<file path="config.mk">
export PLATFORM = ihp-sg13g2
export DESIGN_NAME = branch_resolve_queue
export DESIGN_NICKNAME = d
export VERILOG_FILES = /design/src/rtl/branch_resolve_queue.sv
export SDC_FILE = /design/constraint.sdc
export NUM_CORES = 1
export LEC_CHECK = 0
export BUFFER_PORTS_ARGS = -buffer_cell sg13g2_buf_2
export CAP_MARGIN = 10
export CORE_MARGIN = 22
export CORE_UTILIZATION = 57
export DETAILED_ROUTE_END_ITERATION = 7
export GPL_TIMING_DRIVEN = 0
export HOLD_SLACK_MARGIN = 0.08
export PLACE_DENSITY = 0.83
export SLEW_MARGIN = 20
export SYNTH_ARGS = -nofsm -noshare
export SYNTH_HDL_FRONTEND = slang
export SYNTH_SLANG_ARGS = --single-unit
</file>
<file path="constraint.sdc">
create_clock -name clk -period 2.8 [get_ports clk]
set_clock_uncertainty 0.2 [all_clocks]
set_input_delay 0.56 -clock clk [delete_from_list [all_inputs] [get_ports clk]]
set_output_delay 0.56 -clock clk [all_outputs]
set_load 0.02 [all_outputs]
</file>
<file path="src/rtl/branch_resolve_queue.sv">
// branch_resolve_queue: in-order retirement tracker for predicted branches.
// Decode allocates at the tail, execute resolves by tag in any order, and the
// head retires once resolved, driving the predictor update and mispredict flush.
module branch_resolve_queue #(
    parameter int unsigned DEPTH = 8,
    parameter int unsigned TAG_W = 3
) (
    input  logic             clk,
    input  logic             rst,
    input  logic             alloc_valid,
    input  logic [15:0]      alloc_pc,
    input  logic             alloc_pred,
    input  logic [15:0]      alloc_target,
    output logic             alloc_ready,
    output logic [TAG_W-1:0] alloc_tag,
    input  logic             res_valid,
    input  logic [TAG_W-1:0] res_tag,
    input  logic             res_taken,
    input  logic [15:0]      res_target,
    output logic             old_br_rectify,
    output logic             old_br_result,
    output logic [15:0]      old_br_pc,
    output logic             flush_valid,
    output logic [15:0]      flush_pc,
    output logic [TAG_W-1:0] flush_tag
);

    localparam int unsigned PC_W  = 16;
    localparam int unsigned CNT_W = TAG_W + 1;

    // Control state (reset)
    logic [DEPTH-1:0] valid_q;
    logic [DEPTH-1:0] resolved_q;
    logic [TAG_W-1:0] head_q;
    logic [TAG_W-1:0] tail_q;
    logic [CNT_W-1:0] count_q;

    // Payload state (qualified by valid/resolved, no reset needed)
    logic [DEPTH-1:0] pred_q;
    logic [DEPTH-1:0] taken_q;
    logic [PC_W-1:0]  pc_q          [DEPTH];
    logic [PC_W-1:0]  pred_target_q [DEPTH];
    logic [PC_W-1:0]  target_q      [DEPTH];

    logic            retire;
    logic            head_mispredict;
    logic            retire_mispredict;
    logic            alloc_fire;
    logic            res_fire;
    logic            head_taken;
    logic [PC_W-1:0] head_pc;
    logic [PC_W-1:0] correct_pc;

    // Head retire decision and allocation handshake, from registered state only
    always_comb begin
        retire            = 1'b0;
        head_mispredict   = 1'b0;
        retire_mispredict = 1'b0;
        head_taken        = taken_q[head_q];
        head_pc           = pc_q[head_q];
        correct_pc        = head_pc + PC_W'(1);
        alloc_ready       = 1'b0;
        alloc_tag         = tail_q;
        alloc_fire        = 1'b0;
        res_fire          = 1'b0;

        retire = valid_q[head_q] && resolved_q[head_q];
        head_mispredict = (head_taken != pred_q[head_q]) ||
                          (head_taken && pred_q[head_q] &&
                           (target_q[head_q] != pred_target_q[head_q]));
        retire_mispredict = retire && head_mispredict;
        if (head_taken) begin
            correct_pc = target_q[head_q];
        end
        alloc_ready = (count_q != CNT_W'(DEPTH)) && !retire_mispredict;
        alloc_fire  = alloc_valid && alloc_ready;
        res_fire    = res_valid && valid_q[res_tag] && !retire_mispredict;
    end

    // Entry flags, pointers and occupancy
    always_ff @(posedge clk) begin
        if (rst) begin
            valid_q    <= '0;
            resolved_q <= '0;
            head_q     <= '0;
            tail_q     <= '0;
            count_q    <= '0;
        end else if (retire_mispredict) begin
            valid_q    <= '0;
            resolved_q <= '0;
            head_q     <= '0;
            tail_q     <= '0;
            count_q    <= '0;
        end else begin
            if (res_fire) begin
                resolved_q[res_tag] <= 1'b1;
            end
            if (retire) begin
                valid_q[head_q] <= 1'b0;
                head_q          <= head_q + TAG_W'(1);
            end
            if (alloc_fire) begin
                valid_q[tail_q]    <= 1'b1;
                resolved_q[tail_q] <= 1'b0;
                tail_q             <= tail_q + TAG_W'(1);
            end
            if (alloc_fire && !retire) begin
                count_q <= count_q + CNT_W'(1);
            end else if (!alloc_fire && retire) begin
                count_q <= count_q - CNT_W'(1);
            end
        end
    end

    // Entry payload capture on allocate and resolve
    always_ff @(posedge clk) begin
        if (alloc_fire) begin
            pc_q[tail_q]          <= alloc_pc;
            pred_q[tail_q]        <= alloc_pred;
            pred_target_q[tail_q] <= alloc_target;
        end
        if (res_fire) begin
            taken_q[res_tag]  <= res_taken;
            target_q[res_tag] <= res_target;
        end
    end

    // Predictor update and flush strobes, data held between pulses
    always_ff @(posedge clk) begin
        if (rst) begin
            old_br_rectify <= 1'b0;
            old_br_result  <= 1'b0;
            old_br_pc      <= '0;
            flush_valid    <= 1'b0;
            flush_pc       <= '0;
            flush_tag      <= '0;
        end else begin
            old_br_rectify <= retire;
            flush_valid    <= retire_mispredict;
            if (retire) begin
                old_br_result <= head_taken;
                old_br_pc     <= head_pc;
            end
            if (retire_mispredict) begin
                flush_pc  <= correct_pc;
                flush_tag <= head_q;
            end
        end
    end

endmodule

</file>
---- Word-level counts from Yosys, hierarchy flattened ----
Memory sizes are Yosys's and may differ from the RTL's. A register that Yosys moved wholly into a read port is not among the register bits.
Cells that the tools add are included.
cells by class
  mux-type cells .......................... 39
  order comparisons ....................... 6
  equal/unequal tests ..................... 3
  reductions and logical operators ........ 19
  add/subtract/negate cells ............... 5
  bitwise gates (word level) .............. 6
operators by type and width
  kind                                                         count
  2-to-1 mux 8 bit                                             8
  2-to-1 mux 3 bit                                             6
  adder 16 x 1 -> 16 bit (second input constant)               1
  AND 8 bit                                                    2
  bitwise mux 8 bit                                            2
  2-to-1 mux 16 bit                                            1
  inequality test 16 bit                                       1
  NOT 8 bit                                                    2
  OR 8 bit                                                     2
  binary-select mux 1 bit (select 3 bit)                       5
  logical AND 1 bit                                            13
  less-than comparator 3 x 4 -> 1 bit (second input constant)  3
  2-to-1 mux 1 bit                                             12
  demux 1 bit (select 3 bit)                                   3
  >= comparator 3 x 1 -> 1 bit (second input constant)         3
  2-to-1 mux 4 bit                                             2
  adder 3 x 1 -> 3 bit (second input constant)                 2
  adder 4 x 1 -> 4 bit (second input constant)                 1
  inequality test 4 bit (second input constant)                1
  subtractor 4 x 1 -> 4 bit (second input constant)            1
  zero test 1 bit                                              3
  nonzero test 2 bit                                           1
  OR reduction 2 bit                                           1
  logical OR 1 bit                                             1
  inequality test 1 bit                                        1
word-level totals
  memories ................................ 3
  output and inout bits ................... 42
  RAM bits ................................ 384
  logic and storage cells ................. 94
  input port bits ......................... 57
  register bits ........................... 80
memories
  memory         words  width  read ports  clocked after memory_dff  wr ports  RTL line  source
  pc_q           8      16     1           1                         1         41        logic [PC_W-1:0] pc_q [DEPTH];
  pred_target_q  8      16     1           1                         1         42        logic [PC_W-1:0] pred_target_q [DEPTH];
  target_q       8      16     1           1                         1         43        logic [PC_W-1:0] target_q [DEPTH];

---- Logic depth before layout (Yosys ltp) ----
Gate-level depths: netlist of run 1.
  depth in word-level cells ............... 13
  mapped depth ............................ 15
  gate-level depth less buffers ........... 8

---- Worst setup path after synthesis of run 1 ----
Ideal clock, no wire load.
  kind .................................... flip-flop to output port
  start point ............................. reg with a tool-made name
  end point ............................... out alloc_ready
  path buffers ............................ 5
  arrival time ............................ 1.578 ns
  setup slack ............................. 0.462 ns
  cell stages (with the launch flop) ...... 13
  cells stage by stage .................... dfrbpq_1 -> buf_16 -> buf_16 -> mux4_1 -> xnor2_1 -> nand4_1 -> mux2_1 -> nor4_2 -> a21o_2 -> buf_8 -> buf_8 -> and2_1 -> buf_1
RTL lines
  item           RTL line  source
  end, declared  14        output logic alloc_ready,

==> impl_results.md, run 1 <==
* Synth Warn # at 1
* Wire per inst at 38.8 microns
* Final Max Tran Viols at 0
* Cells after synthesis at 1630
* Share of layout cells above drive strength 1 at 0.138
* FF+latch count, synth at 467
* Post-CTS Hold Fix Bufs at 0
* Final #Nets at 2435
* Max incr delay on CP at 0.25 ns
* Failing checks: max-fanout violations, negative setup slack
* Area Overhead vs Synth at 25.3%
* Final worst setup slack at -0.338 ns
* CTS Buf Count at 76
* Initial core utilization at 0.576
* Setup crit end kind: primary output
* Die X at 315 microns
* Cell taking the most area after synthesis: dfrbpq_1
* DRT Pass-1 Iters at 4
* Largest net degree at the start of global routing at 17
* Critical path's most frequent cell: buf_16
* Setup violators final at 380
* Sink Count at 467
* Setup TNS at -42.66 ns
* Status: complete, but fails checks
* Synth Cell Area at 41900 sq um
* Worst Path Max Fanout at 8
* Dominant synthesized flop cell: dfrbpq_1
* Total Routing Usage GR at 0.119
* Worst-Skew Late Latency at 0.41 ns
* Initial antenna violation count at 0
* Mean post-synth cell area at 25.7 sq um
* Crit-path cells: buf_16 > buf_16 > buf_16 > buf_16 > buf_1 > mux4_1 > mux2_2 > xnor2_1 > nand2_2 > nor4_2 > a21o_2 > buf_16 > and2_2 > buf_8
* Die height at 315 microns
* Initial drt markers at 1036
* Rel. slew slack at 0.825
* # Max-Cap Violations at 0
* Standard-cell rows at 71
* Vias in the first global route at 15700
* Hpwl dp at 66.8 mm
* Startpoint Class: register
* PwrDens at 349 nW/um^2
* Port Buffers at 43
* Required @ worst endpoint at 2.04 ns
* Routed via count at 15400
* Ant diodes at 0
* Final Hold Fails at 0
* Leak Pwr at 1760 nW
* Metal3 WL post-DR at 39.1 mm
* Unique masters post-synth at 35
* Root buf cell: buf_8
* Top cells by area, synth: dfrbpq_1, mux2_1, mux4_1
* CTS tree: done
* Drc violations at 0
* Most frequent cell after synthesis: dfrbpq_1
* Synth top cells by count: dfrbpq_1, mux2_1, mux4_1, buf_1, nand2_1
* Tapcells at 0
* RSZ-0062 raised after global routing: true
* Final core utilization at 0.722
* Share of the synthesized area in the top cell type at 0.547
* CP max stage cell: dfrbpq_2
* CP arrival at 2.38 ns
* Metal4 Wirelength at 4.15 mm
* Core Area at 72700 sq um
* Peak VDD IR at 7.40 mV
* Post-synthesis sequential area ratio at 0.547
* Worst slew pin tran at 0.439 ns
* Max Clk Rate at 319 MHz
* Period minus WS final at 3.14 ns
* # IOs at 99
* Metal2 wire length at 49.1 mm
* Post-route clock period utilization at 1.12
* Die Area at 99200 sq um
* HP Class: reg -> reg
* Via density per instance at 6.45
* Max-fanout violation count at 1
* Final wirelength at 92.3 mm
* H-tree depth at 4
* CTS Buffer Depth at 3
* GRT overflow at 0
* Hold WS at 0.0995 ns
* Clock Pin Slew Worst Setup and Hold Paths at 0.02 ns
* WS Path Type: reg -> out
* Antenna Violating Nets Remaining at 0
* Routability congestion estimate at 0.501
* First-pass GRT wire length at 131 mm
* Tot Pwr at 18.3 mW
[stage by stage]
step	instance area [sq um]	worst slack, ns	std cells
global route	52400	-0.435	2382
detailed placement	46300	-1.91	2225
global placement	45600	-0.159	2139
finish	52400	-0.338	2382
floorplan	45200	0.462	2096
CTS	52000	-0.329	2359
[critical path: cells and delay by family (launching register included)]
family | cells | cell delay, ns
buffers and inverters | 7 | 0.58
and+or+nand+nor | 3 | 0.41
muxes | 2 | 0.34
xor gates and xnor gates | 1 | 0.16
DFF | 1 | 0.25
AOI/OAI and AO/OA | 1 | 0.23
[where the power goes]
part,internal (mW),switching [mW]
combinational,0.863,0.647
sequential,10.2,0.326
clock,4.23,2.10
total,15.2,3.07
[cells by family (layout without fill, tap and decap cells)]
logic type | Yosys count | count (layout) | synth area share
AOI/OAI and AO/OA | 110 | 110 | 0.0262
xor gates and xnor gates | 64 | 64 | 0.0222
buffers and inverters | 202 | 488 | 0.0708
DFF | 467 | 467 | 0.547
muxes | 556 | 556 | 0.286
other | 1 | 467 | 0.000173
and+or+nand+nor | 230 | 230 | 0.0477
[path summary, 6_finish.rpt]
kind | slack [ns] | start | cells after the start | end
setup / recovery | -0.34 | register | 14 | alloc_ready
hold / removal | 0.1 | old_br_pc[12] | 2 | old_br_pc[12]
setup reg to reg | -0.20 | register | 20 | pred_target_q[7][10]
hold reg to reg | 0.1 | old_br_pc[12] | 2 | old_br_pc[12]
[cells in the final DEF (no fill, tap or decap), types with 25 or more instances in the layout]
| cell type | instances |
|---|---|
| nor2_1 | 32 |
| mux2_1 | 457 |
| xor2_1 | 25 |
| buf_2 | 69 |
| buf_4 | 26 |
| nand2_1 | 72 |
| xnor2_1 | 39 |
| o21ai_1 | 32 |
| buf_1 | 160 |
| dfrbpq_1 | 465 |
| a21oi_1 | 49 |
| mux4_1 | 95 |
| buf_8 | 80 |
| tiehi | 467 |
| buf_16 | 131 |
[state kept, by name, summed over array words and instances, names as in the netlist, 4 cells and up, named ones only]
name	count
resolved_q	8
pc_q	128
valid_q	8
taken_q	8
old_br_pc	16
pred_q	8
count_q	4
flush_pc	16
target_q	128
pred_target_q	128
[metal layers]
metal | vias to the layer above | part of all wire | GRT usage
Metal2 | 7413 | 0.53 | 0.302
Metal4 | 8 | 0.045 | 0.00527
Metal3 | 573 | 0.42 | 0.182
Metal1 | 7374 | - | -
Metal5 | - | 0.00035 | 0
[layout make-up]
type / instances / area, sq um
buffer: 177 / 3110
tie: 467 / 3390
sequential: 467 / 22900
multi-input combinational: 960 / 16100
fill: 2728 / 20200
timing repair buffer: 207 / 3180
inverter: 22 / 120
clock buffer: 82 / 3700
[repair_timing]
action,4_1_cts,5_1_grt
setup endpoints to repair,463,422
resized for setup,223,44
pin swaps,13,16
setup buffers,53,26
No activity file was read; power rests on OpenSTA's default activity.
==> run 2, diff against run 1 <==
CELL_PAD_IN_SITES_DETAIL_PLACEMENT = 2   (was not set)
CELL_PAD_IN_SITES_GLOBAL_PLACEMENT = 2   (was not set)
CORE_UTILIZATION = 47   (was 57)
PLACE_DENSITY = 0.87   (was 0.83)
==> impl_results.md, run 2 (synthesis results as in run 1) <==
* Die height at 342 microns
* Worst slew pin tran at 0.498 ns
* Startpoint Class: register
* CTS Buffer Depth at 3
* Critical path's most frequent cell: buf_16
* WS Path Type: reg -> reg
* Via density per instance at 7.13
* Hpwl dp at 77.2 mm
* Tapcells at 0
* Commonest non-fill, non-tap cell in the layout: tiehi
* CTS tree: done
* Crit-path cells: buf_16 > buf_16 > buf_16 > mux4_1 > xnor2_1 > nand4_1 > mux2_1 > nor4_2 > buf_2 > a21o_2 > buf_2 > buf_8 > buf_16 > buf_16 > buf_16 > buf_8 > nand3_1 > buf_8 > buf_8 > buf_8 > buf_16 > buf_16 > buf_16 > mux2_1
* CP arrival at 3.37 ns
* CP max stage cell: mux4_1
* Initial drt markers at 1542
* Setup violators final at 434
* Initial core utilization at 0.476
* Area Overhead vs Synth at 38.4%
* Period minus WS final at 3.36 ns
* Failing checks: max-fanout violations, negative setup slack
* Clock Pin Slew Worst Setup and Hold Paths at 0.03 ns
* Peak VDD IR at 6.37 mV
* Status: complete, but fails checks
* Most frequent cells in the layout: tiehi, dfrbpq_1, mux2_1
* Final Hold Fails at 0
* Post-Place Cells at 2225
* Required @ worst endpoint at 2.81 ns
* R2R setup slack at -0.56 ns
* Antenna Violating Nets Remaining at 0
* Routed via count at 18200
* First-pass GRT wire length at 163 mm
* Root buf cell: buf_16
* Die Area at 117000 sq um
* Top delay family on crit path: buffers and inverters
* Core Area at 87900 sq um
* Post-route clock period utilization at 1.20
* GRT overflow at 0
* CTS Buf Count at 76
* Drc violations at 0
* PwrDens at 331 nW/um^2
* Vias in the first global route at 17300
* Ant diodes at 0
* Final wirelength at 144 mm
* Seq pwr share at 0.552
* Sink Count at 467
* Standard-cell rows at 78
* Initial antenna violation count at 0
* Final Max Tran Viols at 0
* P_int at 15.4 mW
* Max incr delay on CP at 0.29 ns
* Setup crit end kind: register
* Switching Fraction at 0.195
* # Max-Cap Violations at 0
* Layout Cells excl Fill at 2559
* Tot Pwr at 19.2 mW
* # IOs at 99
* Die X at 342 microns
* Port Buffers at 43
* Worst Path Max Fanout at 8
* HP Class: reg -> reg
* Worst-Skew Late Latency at 0.36 ns
* Wire per inst at 56.4 microns
* Largest net degree at the start of global routing at 17
* H-tree depth at 4
* Net switching power at 3.75 mW
* FILL cells at 4136
* Final worst setup slack at -0.563 ns
* Largest regs: pc_q x128, pred_target_q x128, target_q x128
* RSZ-0062 raised after global routing: true
* Max Clk Rate at 297 MHz
* Share of layout cells above drive strength 1 at 0.181
* Rel. slew slack at 0.801
* Max-fanout violation count at 1
* Logic pwr share at 0.102
* Clock power frac at 0.346
* DRT Pass-1 Iters at 5
* Post-CTS Hold Fix Bufs at 0
* Total Routing Usage GR at 0.128
* Leak Pwr at 2450 nW
* Buf/Inv on CP at 16
* Routability congestion estimate at 0.486
* Final #Nets at 2612
## run 2: worst paths after layout
check                                    from            end  cells past startpoint
worst max-delay path                 register    pc_q[5][11]                     24
worst min-delay path            old_br_pc[11]  old_br_pc[11]                      2
worst max register to register       register    pc_q[5][11]                     24
worst min register to register  old_br_pc[11]  old_br_pc[11]                      2
## run 2: tightest hold or removal path, cell delays in order, from the launching register on
cell and delay, ns:
dfrbpq_1 0.18, nand2_1 0.04, a21oi_1 0.05
## run 2: metal layers
| metal | wire length, microns | part of all wire | GRT usage |
|---|---|---|---|
| Metal3 | 54700 | 0.38 | 0.184 |
| Metal2 | 80100 | 0.55 | 0.336 |
| Metal4 | 9540 | 0.066 | 0.00916 |
| Metal5 | 106 | 0.00073 | 0 |
## run 2: area by class of cell
cell class | instances | area [sq um] | area share
Sequential cell | 467 | 22900 | 0.395
Multi-Input combinational cell | 960 | 16100 | 0.278
Timing Repair Buffer | 389 | 8440 | 0.146
Clock buffer | 82 | 3720 | 0.0642
Tie cell | 467 | 3390 | 0.0585
Buffer | 172 | 3280 | 0.0566
Inverter | 22 | 122 | 0.00210
## run 2: power groups by stage
stage	sequential [mW]	clock (mW)	combinational [mW]
CTS	10.5	6.42	1.54
finish	10.6	6.64	1.95
floorplan	10.4	0	1.13
detailed placement	10.5	0	1.43
global route	10.6	6.83	2.03
global placement	10.5	0	1.36
## run 2: timing repair
action | CTS | global route
cloned | 0 | 0
pin swaps | 17 | 14
resized for setup | 281 | 345
setup buffers | 89 | 191
setup endpoints to repair | 464 | 449
## run 2: metrics by stage
step                setup slack (ns)  hold WS (ns)  instance area (sq um)  utilization  TNS, ns
floorplan                      0.462        0.0745                  45200            -        0
global placement              -0.247        0.0852                  45600        0.519    -4.46
detailed placement             -2.05        0.0921                  46300        0.526  -776.51
CTS                           -0.374         0.100                  52800        0.601   -55.28
global route                  -0.723         0.124                  57900        0.659  -216.43
finish                        -0.563         0.109                  57900        0.659  -155.92
==> run 3, diff against run 2 <==
BUFFER_PORTS_ARGS = -buffer_cell sg13g2_buf_4   (was -buffer_cell sg13g2_buf_2)
GPL_ROUTABILITY_DRIVEN = 0   (was not set)
==> impl_results.md, run 3 (synthesis results as in run 1) <==
* Area Overhead vs Synth at 25.9%
* RSZ-0062 raised after global routing: true
* Routed via count at 16200
* Share of layout cells above drive strength 1 at 0.143
* Worst slew pin tran at 0.507 ns
* Largest net degree at the start of global routing at 17
* Critical path's most frequent cell: buf_1
* Status: complete, but fails checks
* CTS Buffer Depth at 3
* Pre-CTS setup slack at -2.08 ns
* Wire per inst at 48.7 microns
* Worst Path Max Fanout at 8
* Initial core utilization at 0.476
* Die X at 342 microns
* Rel. slew slack at 0.798
* Clock Pin Slew Worst Setup and Hold Paths at 0.03 ns
* Vias in the first global route at 16800
* # IOs at 99
* Root buf cell: buf_16
* Max incr delay on CP at 0.27 ns
* Total Routing Usage GR at 0.117
* First-pass GRT wire length at 151 mm
* Drc violations at 0
* Metal4 Wirelength at 4.75 mm
* Startpoint Class: register
* Die Area at 117000 sq um
* Most frequent cells in the layout: tiehi, dfrbpq_1, mux2_1
* Standard-cell rows at 78
* Final worst setup slack at -0.574 ns
* FILL cells at 4502
* Failing checks: max-fanout violations, negative setup slack
* Sink Count at 467
* Largest regs: pc_q x128, pred_target_q x128, target_q x128
* Ant diodes at 0
* Antenna Violating Nets Remaining at 0
* Commonest non-fill, non-tap cell in the layout: tiehi
* HP Class: reg -> reg
* CP arrival at 3.37 ns
* Metal2 wire length at 65.7 mm
* Via density per instance at 6.71
* Final #Nets at 2460
* Max Clk Rate at 296 MHz
* CTS Buf Count at 76
* Hold WS at 0.0992 ns
* Initial antenna violation count at 0
* WS Path Type: reg -> reg
* Peak VDD IR at 12.5 mV
* Final core utilization at 0.600
* GRT overflow at 0
* Setup crit end kind: register
* # Max-Cap Violations at 0
* Metal3 WL post-DR at 46.6 mm
* Final Max Tran Viols at 0
* Final Hold Fails at 0
* CP max stage cell: mux4_1
* DRT Pass-1 Iters at 4
* H-tree depth at 4
* Final wirelength at 117 mm
* PwrDens at 355 nW/um^2
* Worst-Skew Late Latency at 0.33 ns
* Leak Pwr at 2620 nW
* Initial drt markers at 993
* Setup violators final at 399
* Hold Startpoint: old_br_pc[8]
* Core Area at 87900 sq um
* Max-fanout violation count at 1
* Hpwl dp at 76.8 mm
* Post-CTS Hold Fix Bufs at 0
* Required @ worst endpoint at 2.80 ns
* Post-route clock period utilization at 1.20
* Port Buffers at 43
* Reg area at 22900 sq um
* Die height at 342 microns
* Period minus WS final at 3.37 ns
* Tapcells at 0
* CTS tree: done
* Footprint of the multi-input gates at 16100 sq um
==> run 3: cell types whose count changed in the layout (fill, tap and decap cells not counted), moves of 6 or more <==
cell | previous run | this run
buf_4 | 23 | 70
buf_16 | 227 | 124
a21oi_2 | 11 | 5
buf_1 | 213 | 174
a21oi_1 | 42 | 48
buf_2 | 68 | 40
buf_8 | 112 | 83
==> run 3: final timing paths <==
| check | to | slack, ns | depth (start not counted) |
|---|---|---|---|
| worst min-delay path | old_br_pc[8] | 0.1 | 2 |
| worst min register to register | old_br_pc[8] | 0.1 | 2 |
| worst max register to register | flush_pc[1] | -0.57 | 32 |
| worst max-delay path | flush_pc[1] | -0.57 | 32 |
==> run 3: routing by layer <==
layer	up-vias	track usage	share of wire
Metal1	7414	-	-
Metal2	8216	0.303	0.56
Metal3	515	0.175	0.40
Metal4	10	0.00424	0.041
Metal5	-	0	0.00091
==> run 3: power breakdown <==
part	internal [mW]	total, mW	switching (mW)
Sequential	10.2	10.5	0.374
Combinational	0.890	1.67	0.775
Clock	4.25	6.50	2.24
Total	15.3	18.7	3.39
==> run 3: metrics by stage <==
stage | std cells | TNS, ns | area (sq um) | power, mW
3_5_place_dp | 2225 | -793.05 | 46500 | 12.0
2_1_floorplan | 2096 | 0 | 45200 | 11.5
3_3_place_gp | 2139 | -3.29 | 45900 | 11.9
5_1_grt | 2407 | -108.30 | 52700 | 19.1
4_1_cts | 2352 | -32.30 | 52000 | 18.4
6_report | 2407 | -68.63 | 52700 | 18.7
==> run 3: repair_timing <==
action	in CTS	in global routing
endpoints found under the setup margin	464	431
pin swaps	16	16
setup buffers	48	59
gates resized for setup	213	46
==> run 3: cell type report <==
class | count | share of cell area
timing repair buffer | 234 | 0.0683
sequential | 467 | 0.434
tie | 467 | 0.0643
inverter | 22 | 0.00231
buffer | 175 | 0.0552
multi-input combinational | 960 | 0.305
clock buffer | 82 | 0.0706
==> run 3: worst max-delay path, delay by kind of cell, from the launching register on <==
kind            cells  cell delay [ns]
flops               1             0.22
simple gates        2             0.15
mux                 2             0.39
buf+inv            26             2.12
compound gates      2             0.15
